## src/rtl/blink_select_ctrl_if.sv

```systemverilog
// Switch/select bundle between the board switches, the select controller and the blinker mux.
// The master side drives the raw switches; the slave side (the controller) drives the select outputs.
interface blink_select_ctrl_if;
    logic       i_Switch_1;
    logic       i_Switch_2;
    logic [1:0] o_Sel;
    logic       o_Auto;
    logic       o_Change;

    modport master (
        output i_Switch_1,
        output i_Switch_2,
        input  o_Sel,
        input  o_Auto,
        input  o_Change
    );

    modport slave (
        input  i_Switch_1,
        input  i_Switch_2,
        output o_Sel,
        output o_Auto,
        output o_Change
    );
endinterface

```

## src/rtl/blink_select_ctrl.sv

```systemverilog
// Debounced two-switch select controller for the four-rate blinker mux.
// Define BLINK_SELECT_AUTO_SCAN_EN for switch-2 auto-scan; otherwise switch 2 steps the select backward.
module blink_select_ctrl #(
    parameter int DEBOUNCE_LIMIT = 250000,
    parameter int AUTO_PERIOD    = 75000000
) (
    input  logic               i_Clk,
    input  logic               i_Rst_L,
    blink_select_ctrl_if.slave bus
);
    localparam int            DW      = $clog2(DEBOUNCE_LIMIT);
    localparam logic [DW-1:0] DEB_MAX = DW'(DEBOUNCE_LIMIT - 1);

    if (DEBOUNCE_LIMIT < 2 || AUTO_PERIOD < 2) begin : g_param_check
        $error("blink_select_ctrl: DEBOUNCE_LIMIT and AUTO_PERIOD must be >= 2");
    end

    logic [1:0]    raw;
    logic [1:0]    sync_p0;
    logic [1:0]    sync_p1;
    logic [1:0]    deb_p2;
    logic [1:0]    deb_p3;
    logic [1:0]    rel;
    logic [DW-1:0] dcnt_p2 [2];
    logic [1:0]    sel_q;
    logic [1:0]    sel_next;
    logic          chg_q;

    assign raw = {bus.i_Switch_2, bus.i_Switch_1};

    // Stage p0/p1: synchronizer; stage p2: debounced level; stage p3: copy for edge detect
    always_ff @(posedge i_Clk or negedge i_Rst_L) begin
        if (!i_Rst_L) begin
            sync_p0 <= '0;
            sync_p1 <= '0;
            deb_p2  <= '0;
            deb_p3  <= '0;
            for (int i = 0; i < 2; i++) begin
                dcnt_p2[i] <= '0;
            end
        end else begin
            sync_p0 <= raw;
            sync_p1 <= sync_p0;
            deb_p3  <= deb_p2;
            for (int i = 0; i < 2; i++) begin
                if (sync_p1[i] != deb_p2[i]) begin
                    if (dcnt_p2[i] == DEB_MAX) begin
                        deb_p2[i]  <= sync_p1[i];
                        dcnt_p2[i] <= '0;
                    end else begin
                        dcnt_p2[i] <= dcnt_p2[i] + 1'b1;
                    end
                end else begin
                    dcnt_p2[i] <= '0;
                end
            end
        end
    end

    // Release only: debounced level fell since the previous cycle
    assign rel = deb_p3 & ~deb_p2;

`ifdef BLINK_SELECT_AUTO_SCAN_EN
    localparam int            PW      = $clog2(AUTO_PERIOD);
    localparam logic [PW-1:0] PER_MAX = PW'(AUTO_PERIOD - 1);

    logic [PW-1:0] pcnt;
    logic          auto_q;
    logic          tick;

    assign tick = auto_q && (pcnt == PER_MAX);

    // A manual step coinciding with a period tick still advances only once
    always_comb begin
        sel_next = sel_q;
        if (rel[0] || tick) begin
            sel_next = sel_q + 2'd1;
        end
    end

    always_ff @(posedge i_Clk or negedge i_Rst_L) begin
        if (!i_Rst_L) begin
            auto_q <= 1'b0;
            pcnt   <= '0;
        end else begin
            if (rel[1]) begin
                auto_q <= ~auto_q;
            end
            if (!auto_q || rel[1] || rel[0] || tick) begin
                pcnt <= '0;
            end else begin
                pcnt <= pcnt + 1'b1;
            end
        end
    end

    assign bus.o_Auto = auto_q;
`else
    // Both releases together cancel out
    always_comb begin
        sel_next = sel_q;
        case (rel)
            2'b01:   sel_next = sel_q + 2'd1;
            2'b10:   sel_next = sel_q - 2'd1;
            default: sel_next = sel_q;
        endcase
    end

    assign bus.o_Auto = 1'b0;
`endif

    // Output stage: select and its change flag
    always_ff @(posedge i_Clk or negedge i_Rst_L) begin
        if (!i_Rst_L) begin
            sel_q <= 2'd0;
            chg_q <= 1'b0;
        end else begin
            sel_q <= sel_next;
            chg_q <= (sel_next != sel_q);
        end
    end

    assign bus.o_Sel    = sel_q;
    assign bus.o_Change = chg_q;
endmodule

```

## src/flat_wrapper.sv

```systemverilog
// flat-port wrapper written by rule: the top's interface ports become plain ports
module blink_select_ctrl_flat 
#(
    parameter int DEBOUNCE_LIMIT = 250000,
    parameter int AUTO_PERIOD    = 75000000
)
  (i_Clk, i_Rst_L, bus_i_Switch_1, bus_i_Switch_2, bus_o_Sel, bus_o_Auto, bus_o_Change);
  blink_select_ctrl_if bus_i ();
  input  logic i_Clk;
  input  logic i_Rst_L;
  input wire logic [$bits(bus_i.i_Switch_1)-1:0] bus_i_Switch_1;
  input wire logic [$bits(bus_i.i_Switch_2)-1:0] bus_i_Switch_2;
  output wire logic [$bits(bus_i.o_Sel)-1:0] bus_o_Sel;
  output wire logic [$bits(bus_i.o_Auto)-1:0] bus_o_Auto;
  output wire logic [$bits(bus_i.o_Change)-1:0] bus_o_Change;
  assign bus_i.i_Switch_1 = bus_i_Switch_1;
  assign bus_i.i_Switch_2 = bus_i_Switch_2;
  assign bus_o_Sel = bus_i.o_Sel;
  assign bus_o_Auto = bus_i.o_Auto;
  assign bus_o_Change = bus_i.o_Change;
  blink_select_ctrl #(.DEBOUNCE_LIMIT(DEBOUNCE_LIMIT), .AUTO_PERIOD(AUTO_PERIOD)) u_core (.i_Clk(i_Clk), .i_Rst_L(i_Rst_L), .bus(bus_i));
endmodule
```

## config.mk

```make
export PLATFORM = asap7
export DESIGN_NAME = blink_select_ctrl_flat
export DESIGN_NICKNAME = d
export VERILOG_FILES = /design/src/rtl/blink_select_ctrl_if.sv /design/src/rtl/blink_select_ctrl.sv /design/src/flat_wrapper.sv
export SDC_FILE = /design/constraint.sdc
export NUM_CORES = 1
export LEC_CHECK = 0
export BUFFER_PORTS_ARGS = -buffer_cell BUFx2_ASAP7_75t_R
export CORE_MARGIN = 2.5
export CORE_UTILIZATION = 31
export CORNER = WC
export DETAILED_ROUTE_END_ITERATION = 6
export SLEW_MARGIN = 10
export SYNTH_ARGS = -nofsm -noshare
export SYNTH_HDL_FRONTEND = slang
export SYNTH_SLANG_ARGS = --single-unit
export TNS_END_PERCENT = 50
```

## constraint.sdc

```tcl
# times in ps, capacitances in fF
create_clock -name i_Clk -period 540 [get_ports i_Clk]
set_input_delay 54 -clock i_Clk [delete_from_list [all_inputs] [get_ports i_Clk]]
set_output_delay 54 -clock i_Clk [all_outputs]
set_load 2 [all_outputs]
```

==> impl_metrics.csv, run 1 <==
group,metric,value,unit
clocking,clkSlewWorstSetupHoldPaths,61,ps
setup_path,r2r_start,"u_core.dcnt_p2[0]",
route,via_count,2030,
global_route,gr-total-overflow,0,
placed_design,pre_cts_ws,85.0,ps
global_route,grt_max_degree,33,
power,irDropWorstVdd,1.03,mV
clocking,clk_latency,82,ps
placed_design,place_hpwl,359,um
cells_and_area,drive_gt1_frac,0.233,
cells_and_area,nets,262,
timing,hold_viol,0,
yosys,async_flop_share,1.00,
clocking,cts_setup_buffers,0,
route,wl,497,um
timing,finalWorstSetupSlack,74.1,ps
min_path,min_path_type,"in -> async",
timing,min_period,466,ps
setup_path,criticalPathCategory,"reg -> reg",
setup_path,reg2reg_slack,74,ps
timing,max_freq,2.15,GHz
route,drt_iter0_markers,46,
timing,worst_slew_pin_slew,218,ps
cells_and_area,utilization,0.370,
clocking,cts_root_buf,"BUFx2",
timing,slew_viol_final,0,
yosys,synth-seq-cells,47,
floorplan,die_y,15.4,um
yosys,syn_inst,206,
timing,timing.setup.tns,0,ps
status,outcome,"completed",
route,drc,0,
clocking,cts_tree,"built",
cells_and_area,fin_cells,332,
power,p_per_area,2630,nW/um^2
clocking,clock-sinks,47,
timing,relSlewSlack,0.319,
clocking,cts_made_buffers,5,
yosys,synth.cell_area,33.2,um^2
setup_path,cp-start-kind,"register",
floorplan,fp.coreArea,102,um^2
route,wl_per_cell,1.50,um
global_route,grt_first_pass_wirelength,849,um
cells_and_area,antenna_cells,0,
floorplan,die_width,15.4,um
setup_path,crit_required,597,ps
setup_path,cp.arrival,522,ps
yosys,ys_seq_area_frac,0.536,
placed_design,dp.cells,321,
setup_path,worstPathMaxFanout,10,
job,max_cap_violations,0,
setup_path,reg2reg_to,"u_core.dcnt_p2[14]",
yosys,yosys_most_used_dff,"DFFASRHQNx1",
yosys,avgSynthCellArea,0.161,um^2
timing,rsz0062_at_grt,"false",
timing,fin_crit_sh,0.863,
setup_path,r2r_cells,4,
floorplan,rows,37,
route,drt_pre_antenna_iters,3,
cells_and_area,syn2layout_area_growth,14.3,%
global_route,grt_pass1_vias,1867,
yosys,synth_cell_type_count,27,
power,p_leak,343,nW
timing,finalSetupViolations,0,
timing,skew,9.40,ps
setup_path,end_kind,"register",
placed_design,routabilityCongestion,0.508,
floorplan,dieArea,236,um^2
clocking,cts_max_level,2,
route,vias_per_cell,6.11,
clocking,cts_buffer_depth,2,
setup_path,startpoint,"u_core.dcnt_p2[0]",
floorplan,io_pins,8,
placed_design,portBuffers,6,
global_route,grt.total_usage,0.0271,
yosys,ys.warnings.count,1,
floorplan,initial_core_util,0.324,
route,ant_nets,0,
==> through the flow <==
step	total power, mW	hold WS [ps]	area, um^2
2_1_floorplan	0.0563	25.8	35.2
3_3_place_gp	0.0584	60.9	36.9
3_5_place_dp	0.0585	61.0	36.9
4_1_cts	0.100	2.27	38.0
5_1_grt	0.104	1.82	38.0
6_report	0.0997	3.36	38.0
==> Yosys cell counts (2+ instances only) <==
cell | instances | area, um^2
AND2x2 | 9 | 0.787
AND3x1 | 20 | 1.75
AOI21x1 | 4 | 0.467
BUFx2 | 9 | 0.656
BUFx3 | 3 | 0.262
DFFASRHQNx1 | 47 | 17.8
INVx1 | 14 | 0.612
NAND2x1 | 14 | 1.22
NOR2x1 | 2 | 0.175
OA211x2 | 6 | 0.700
OA21x2 | 4 | 0.408
OAI21x1 | 17 | 1.98
OR2x2 | 10 | 0.875
OR3x1 | 12 | 1.05
OR4x1 | 8 | 0.816
OR5x1 | 8 | 0.933
XNOR2x2 | 2 | 0.321
XOR2x2 | 8 | 1.28
==> repair_timing <==
item / CTS / global route
endpoints found under the hold margin: 2 / 0
hold buffers: 4 / 0
gates resized for setup: 0 / 0
==> cells in the final DEF, fill, tap and decap left out, drive strengths merged, types with 9 or more instances in the layout <==
master     synthesis  final
DFFASRHQN         47     47
OAI21             17     17
AND2               9      9
INV               14     14
OR2               10     10
TIEHI              1     47
BUF               13     19
AND3              21     21
OR3               12     12
NAND2             14     14
==> where the power goes <==
part	internal, mW	switching [mW]
combinational	0.00273	0.00535
sequential	0.0475	0.00137
clock	0.0184	0.0239
==> metal layers <==
metal	wire length (um)	GRT usage
M3	252	0.0541
M4	29	0.00980
M5	9	0.00740
M2	205	0.0601
M7	0	0
M6	0	0
==> worst max-delay path by stage <==
stage,end,slack [ps],cells after the start
after CTS,u_core.dcnt_p2[14],76,4
after global placement,u_core.dcnt_p2[29],91,4
after floorplan,u_core.dcnt_p2[29],82,6
final,u_core.dcnt_p2[14],74,4
after global routing,u_core.dcnt_p2[14],59,4
after detailed placement,u_core.dcnt_p2[29],85,4
==> registers in the layout, indices dropped and copies added, names as in the netlist <==
name and count:
u_core.bus.o_Change 1, u_core.bus.o_Sel 2, u_core.dcnt_p2 36, u_core.deb_p2 2, u_core.deb_p3 2, u_core.sync_p0 2
u_core.sync_p1 2
==> cells by family after synthesis <==
kind of cell / count (synthesis) / share of synthesized area
and+or+nand+nor: 87 / 0.245
buffers and inverters: 27 / 0.0505
other: 2 / 0.00263
DFF: 47 / 0.536
xor gates and xnor gates: 10 / 0.0483
AOI/OAI and AO/OA: 33 / 0.117
==> area by class of cell <==
class	count	area (um^2)
clock buffer	7	0.744
fill	483	64.5
inverter	14	0.612
multi-input combinational	130	13.6
sequential	47	17.8
tap	74	2.16
tie	48	2.10
timing repair buffer	12	0.889
==> worst max-delay path: stages, from the launching register on <==
cell and delay (ps):
DFFASRHQNx1 128, OR5x1 123, OR3x1 93, XOR2x2 66, AND2x2 28
(Power assumes the default switching activity.)
==> run 2, diff against run 1 <==
HOLD_SLACK_MARGIN = 12.0   (was unset)
==> run 2 against run 1 <==
Via count up 0.25%. Maximum frequency about the same. Power up 0.10%. Sequential power is essentially flat. Combinational power up 2%. Die area unchanged. Non-clock buffer count increased by 2. Critical endpoint unchanged.
==> impl_metrics.csv, run 2 (synthesis results as in run 1) <==
group,metric,value,unit
status,outcome,"completed",
timing,max_freq,2.15,GHz
power,p_total,99.8,uW
cells_and_area,final_cell_mix,"DFFASRHQNx1, TIEHIx1, AND3x1, BUFx2, OAI21x1",
global_route,grt.total_usage,0.0272,
timing,holdWs,17.2,ps
placed_design,place_hpwl,359,um
setup_path,crit_required,596,ps
clocking,clk_latency,82,ps
floorplan,initial_core_util,0.324,
route,wl_per_cell,1.49,um
timing,fin_crit_sh,0.862,
cells_and_area,nets,264,
min_path,min_path_type,"in -> reg",
route,highest_layer,"M5",
route,m3_wirelength,254,um
min_path,worstHoldStart,"bus_i_Switch_2",
setup_path,reg2reg_to,"u_core.dcnt_p2[14]",
power,p_per_area,2620,nW/um^2
route,ant_nets,0,
route,via_count,2035,
setup_path,startpoint,"u_core.dcnt_p2[0]",
clocking,cts_tree,"built",
timing,skew,9.43,ps
placed_design,portBuffers,6,
power,irDropWorstVdd,1.03,mV
cells_and_area,syn2layout_area_growth,14.7,%
route,wl,499,um
setup_path,cp.arrival,522,ps
setup_path,cp.depth,4,
setup_path,worstPathMaxFanout,10,
timing,finalSetupViolations,0,
power,p_leak,345,nW
cells_and_area,drive_gt1_frac,0.238,
clocking,cts_buffer_depth,2,
timing,rsz0062_at_grt,"false",
timing,worst_slew_pin_slew,219,ps
global_route,grt_max_degree,33,
clocking,cts_setup_buffers,0,
setup_path,criticalPathCategory,"reg -> reg",
setup_path,r2r_start,"u_core.dcnt_p2[0]",
min_path,holdPathEnd,"u_core.sync_p0[1]",
floorplan,fp.coreArea,102,um^2
timing,hold_viol,0,
clocking,cts_root_buf,"BUFx2",
setup_path,cp_slowest_cell,"DFFASRHQNx1",
clocking,cts_made_buffers,5,
timing,min_period,465,ps
clocking,cts_max_level,2,
route,drt_pre_antenna_iters,3,
timing,slew_viol_final,0,
timing,timing.setup.tns,0,ps
cells_and_area,fin_cells,334,
route,dr_wl_m4,27,um
cells_and_area,antenna_cells,0,
global_route,grt_first_pass_wirelength,854,um
route,wl_m2,207,um
clocking,clock-sinks,47,
floorplan,rows,37,
setup_path,worst-path-buf-inv,0,
cells_and_area,regMostFlops,"u_core.dcnt_p2",
setup_path,reg2reg_slack,75,ps
clocking,post_cts_resized,0,
route,drt_iter0_markers,42,
floorplan,io_pins,8,
setup_path,end_kind,"register",
floorplan,die_width,15.4,um
placed_design,routabilityCongestion,0.508,
timing,relSlewSlack,0.316,
floorplan,dieArea,236,um^2
setup_path,worstPathCellList,"OR5x1 -> OR3x1 -> XOR2x2 -> AND2x2",
route,drc,0,
setup_path,cp-start-kind,"register",
global_route,grt_pass1_vias,1879,
placed_design,dp.cells,321,
route,vias_per_cell,6.09,
floorplan,die_y,15.4,um
global_route,gr-total-overflow,0,
job,max_cap_violations,0,
setup_path,cpLargestDelayFamily,"simple AND/OR/NAND/NOR gates",
setup_path,max_stage_delay,128,ps
setup_path,r2r_cells,4,
clocking,clkSlewWorstSetupHoldPaths,61,ps
cells_and_area,largest_reg_flops,36,
min_path,min_path_cells,3,
==> run 2: cell count changes in the layout (fill, tap and decap cells not counted), sizes merged <==
cell	delta
BUF	+2
==> run 2: worst min-delay path: cells and delay by family <==
family	cells	cell delay (ps)
buffers and inverters	3	76
==> run 2: repair_timing <==
action                                  4_1_cts  5_1_grt
hold buffers                                  6        0
endpoints found under the setup margin        0        0
hold endpoints to repair                     33        0
==> run 2: how the worst max path moves through the flow <==
| stage | end |
|---|---|
| 6_report | u_core.dcnt_p2[14] |
| 5_1_grt | u_core.dcnt_p2[14] |
| 4_1_cts | u_core.dcnt_p2[14] |
| 3_5_place_dp | u_core.dcnt_p2[29] |
| 3_3_place_gp | u_core.dcnt_p2[29] |
| 2_1_floorplan | u_core.dcnt_p2[29] |
==> run 2: through the flow <==
step	util	setup WS, ps	cell area, um^2
2_1_floorplan	-	82.3	35.2
4_1_cts	0.372	75.5	38.1
3_5_place_dp	0.360	85.0	36.9
6_report	0.372	74.5	38.1
5_1_grt	0.372	59.2	38.1
3_3_place_gp	0.360	90.6	36.9
==> run 2: layout make-up <==
| type | instances | area (um^2) |
|---|---|---|
| clock buffers | 7 | 0.744 |
| fillers | 480 | 64.4 |
| inverters | 14 | 0.612 |
| multi-input cells | 130 | 13.6 |
| flip-flops and latches | 47 | 17.8 |
| well taps | 74 | 2.16 |
| tie cells | 48 | 2.10 |
| repair buffers | 14 | 1.04 |
==> run 2: per-layer routing <==
layer | vias up | global-route usage
M7 | - | 0
M6 | 0 | 0
M5 | 0 | 0.00740
M4 | 11 | 0.00980
M3 | 55 | 0.0546
M2 | 1203 | 0.0603
M1 | 766 | -
==> run 2: report_power, final <==
group | switching, mW | internal [mW] | total (mW)
clock | 0.0239 | 0.0184 | 0.0423
sequential | 0.00136 | 0.0475 | 0.0490
combinational | 0.00540 | 0.00288 | 0.00852
total | 0.0306 | 0.0688 | 0.0998
==> run 3, diff against run 2 <==
RECOVER_POWER = 50   (was unset)
==> run 3 against run 2 <==
Register-to-register slack hardly changed. Power hardly changed. Count of clock-buffer cells in the layout stayed put. Non-clock buffer count stayed put. Die area stayed put. Sequential power hardly changed. Clock skew stayed put. Critical path depth stayed put. Clock power hardly changed. Core utilization hardly changed. Critical path type unchanged.
==> impl_metrics.csv, run 3 (synthesis results as in run 1) <==
group,metric,value,unit
timing,slew_viol_final,0,
cells_and_area,syn2layout_area_growth,14.7,%
min_path,holdPathEnd,"u_core.sync_p0[1]",
setup_path,worstPathMaxFanout,10,
timing,worst_slew_pin_slew,218,ps
clocking,cts_root_buf,"BUFx2",
placed_design,portBuffers,6,
clocking,cts_tree,"built",
cells_and_area,regMostFlops,"u_core.dcnt_p2",
route,drt_iter0_markers,42,
setup_path,crit_required,596,ps
clocking,cts_setup_buffers,0,
floorplan,io_pins,8,
clocking,clk_latency,82,ps
route,wl_per_cell,1.49,um
setup_path,criticalPathCategory,"reg -> reg",
clocking,clock-sinks,47,
global_route,grt_first_pass_wirelength,854,um
timing,max_freq,2.15,GHz
setup_path,r2r_cells,4,
cells_and_area,antenna_cells,0,
timing,hold_viol,0,
timing,fin_crit_sh,0.862,
cells_and_area,nets,264,
route,ant_nets,0,
setup_path,end_kind,"register",
cells_and_area,largest_reg_flops,36,
min_path,worstHoldStart,"bus_i_Switch_2",
setup_path,reg2reg_to,"u_core.dcnt_p2[14]",
route,vias_per_cell,6.09,
route,via_count,2035,
global_route,grt_max_degree,33,
status,outcome,"completed",
job,max_cap_violations,0,
global_route,gr-total-overflow,0,
power,irDropWorstVdd,1.03,mV
floorplan,dieArea,236,um^2
placed_design,postPlaceCellArea,36.9,um^2
clocking,post_cts_resized,0,
cells_and_area,final_area,38.1,um^2
power,p_leak,344,nW
route,dr_wl_m4,27,um
clocking,cts_max_level,2,
route,drc,0,
timing,relSlewSlack,0.318,
timing,timing.setup.tns,0,ps
cells_and_area,final_cell_mix,"DFFASRHQNx1, TIEHIx1, AND3x1, BUFx2, OAI21x1",
setup_path,cp.arrival,522,ps
power,p_per_area,2620,nW/um^2
clocking,cts_made_buffers,5,
setup_path,reg2reg_slack,75,ps
floorplan,rows,37,
global_route,grt_pass1_vias,1879,
timing,min_period,465,ps
timing,rsz0062_at_grt,"false",
timing,finalSetupViolations,0,
route,drt_pre_antenna_iters,3,
cells_and_area,drive_gt1_frac,0.238,
timing,skew,9.43,ps
clocking,clkSlewWorstSetupHoldPaths,61,ps
route,wl,499,um
floorplan,fp.coreArea,102,um^2
setup_path,r2r_start,"u_core.dcnt_p2[0]",
placed_design,place_hpwl,359,um
clocking,hold_buffers,6,
route,wl_m2,207,um
placed_design,routabilityCongestion,0.508,
global_route,grt.total_usage,0.0272,
floorplan,die_y,15.4,um
min_path,min_path_type,"in -> reg",
setup_path,cp-start-kind,"register",
clocking,cts_buffer_depth,2,
floorplan,initial_core_util,0.324,
min_path,min_path_cells,3,
floorplan,die_width,15.4,um
route,m3_wirelength,254,um
[run 3: per-stage QoR]
step | cells | hold WS, ps | worst slack (ps) | power, mW | utilization
after floorplan | 252 | 25.8 | 82.3 | 0.0563 | -
after global placement | 321 | 60.9 | 90.6 | 0.0584 | 0.360
after detailed placement | 321 | 61.0 | 85.0 | 0.0585 | 0.360
after CTS | 334 | 13.7 | 75.5 | 0.101 | 0.372
after global routing | 334 | 12.3 | 59.2 | 0.104 | 0.372
final | 334 | 17.2 | 74.5 | 0.0998 | 0.372
[run 3: how the worst max path moves through the flow]
stage | from | end | slack (ps)
detailed placement | u_core.dcnt_p2[18] | u_core.dcnt_p2[29] | 85
finish | u_core.dcnt_p2[0] | u_core.dcnt_p2[14] | 75
CTS | u_core.dcnt_p2[0] | u_core.dcnt_p2[14] | 76
floorplan | u_core.dcnt_p2[18] | u_core.dcnt_p2[29] | 82
global placement | u_core.dcnt_p2[18] | u_core.dcnt_p2[29] | 91
global route | u_core.dcnt_p2[0] | u_core.dcnt_p2[14] | 59
[run 3: cell type report]
| cell class | count | area [um^2] |
|---|---|---|
| Inverter | 14 | 0.612 |
| Sequential cell | 47 | 17.8 |
| Timing Repair Buffer | 14 | 1.02 |
| Tap cell | 74 | 2.16 |
| Fill cell | 481 | 64.4 |
| Multi-Input combinational cell | 130 | 13.6 |
| Tie cell | 48 | 2.10 |
| Clock buffer | 7 | 0.744 |
[run 3: routing by layer]
layer  up-vias  share of wire  global-route usage
M7           -              0                   0
M6           0              0                   0
M5           0          0.018             0.00740
M4          11          0.054             0.00980
M3          55           0.51              0.0546
M1         766              -                   -
M2        1203           0.41              0.0603
[run 3: worst max-delay path: stages (launching register included)]
cell         delay (ps)
DFFASRHQNx1         128
OR5x1               123
OR3x1                93
XOR2x2               66
AND2x2               28
[run 3: where the power goes]
group          leakage (nW)  total (mW)  internal (mW)  switching (mW)
Clock                  12.3      0.0423         0.0184          0.0239
Combinational           244     0.00848        0.00284         0.00540
Sequential             88.6      0.0490         0.0475         0.00136
Total                   344      0.0998         0.0688          0.0306
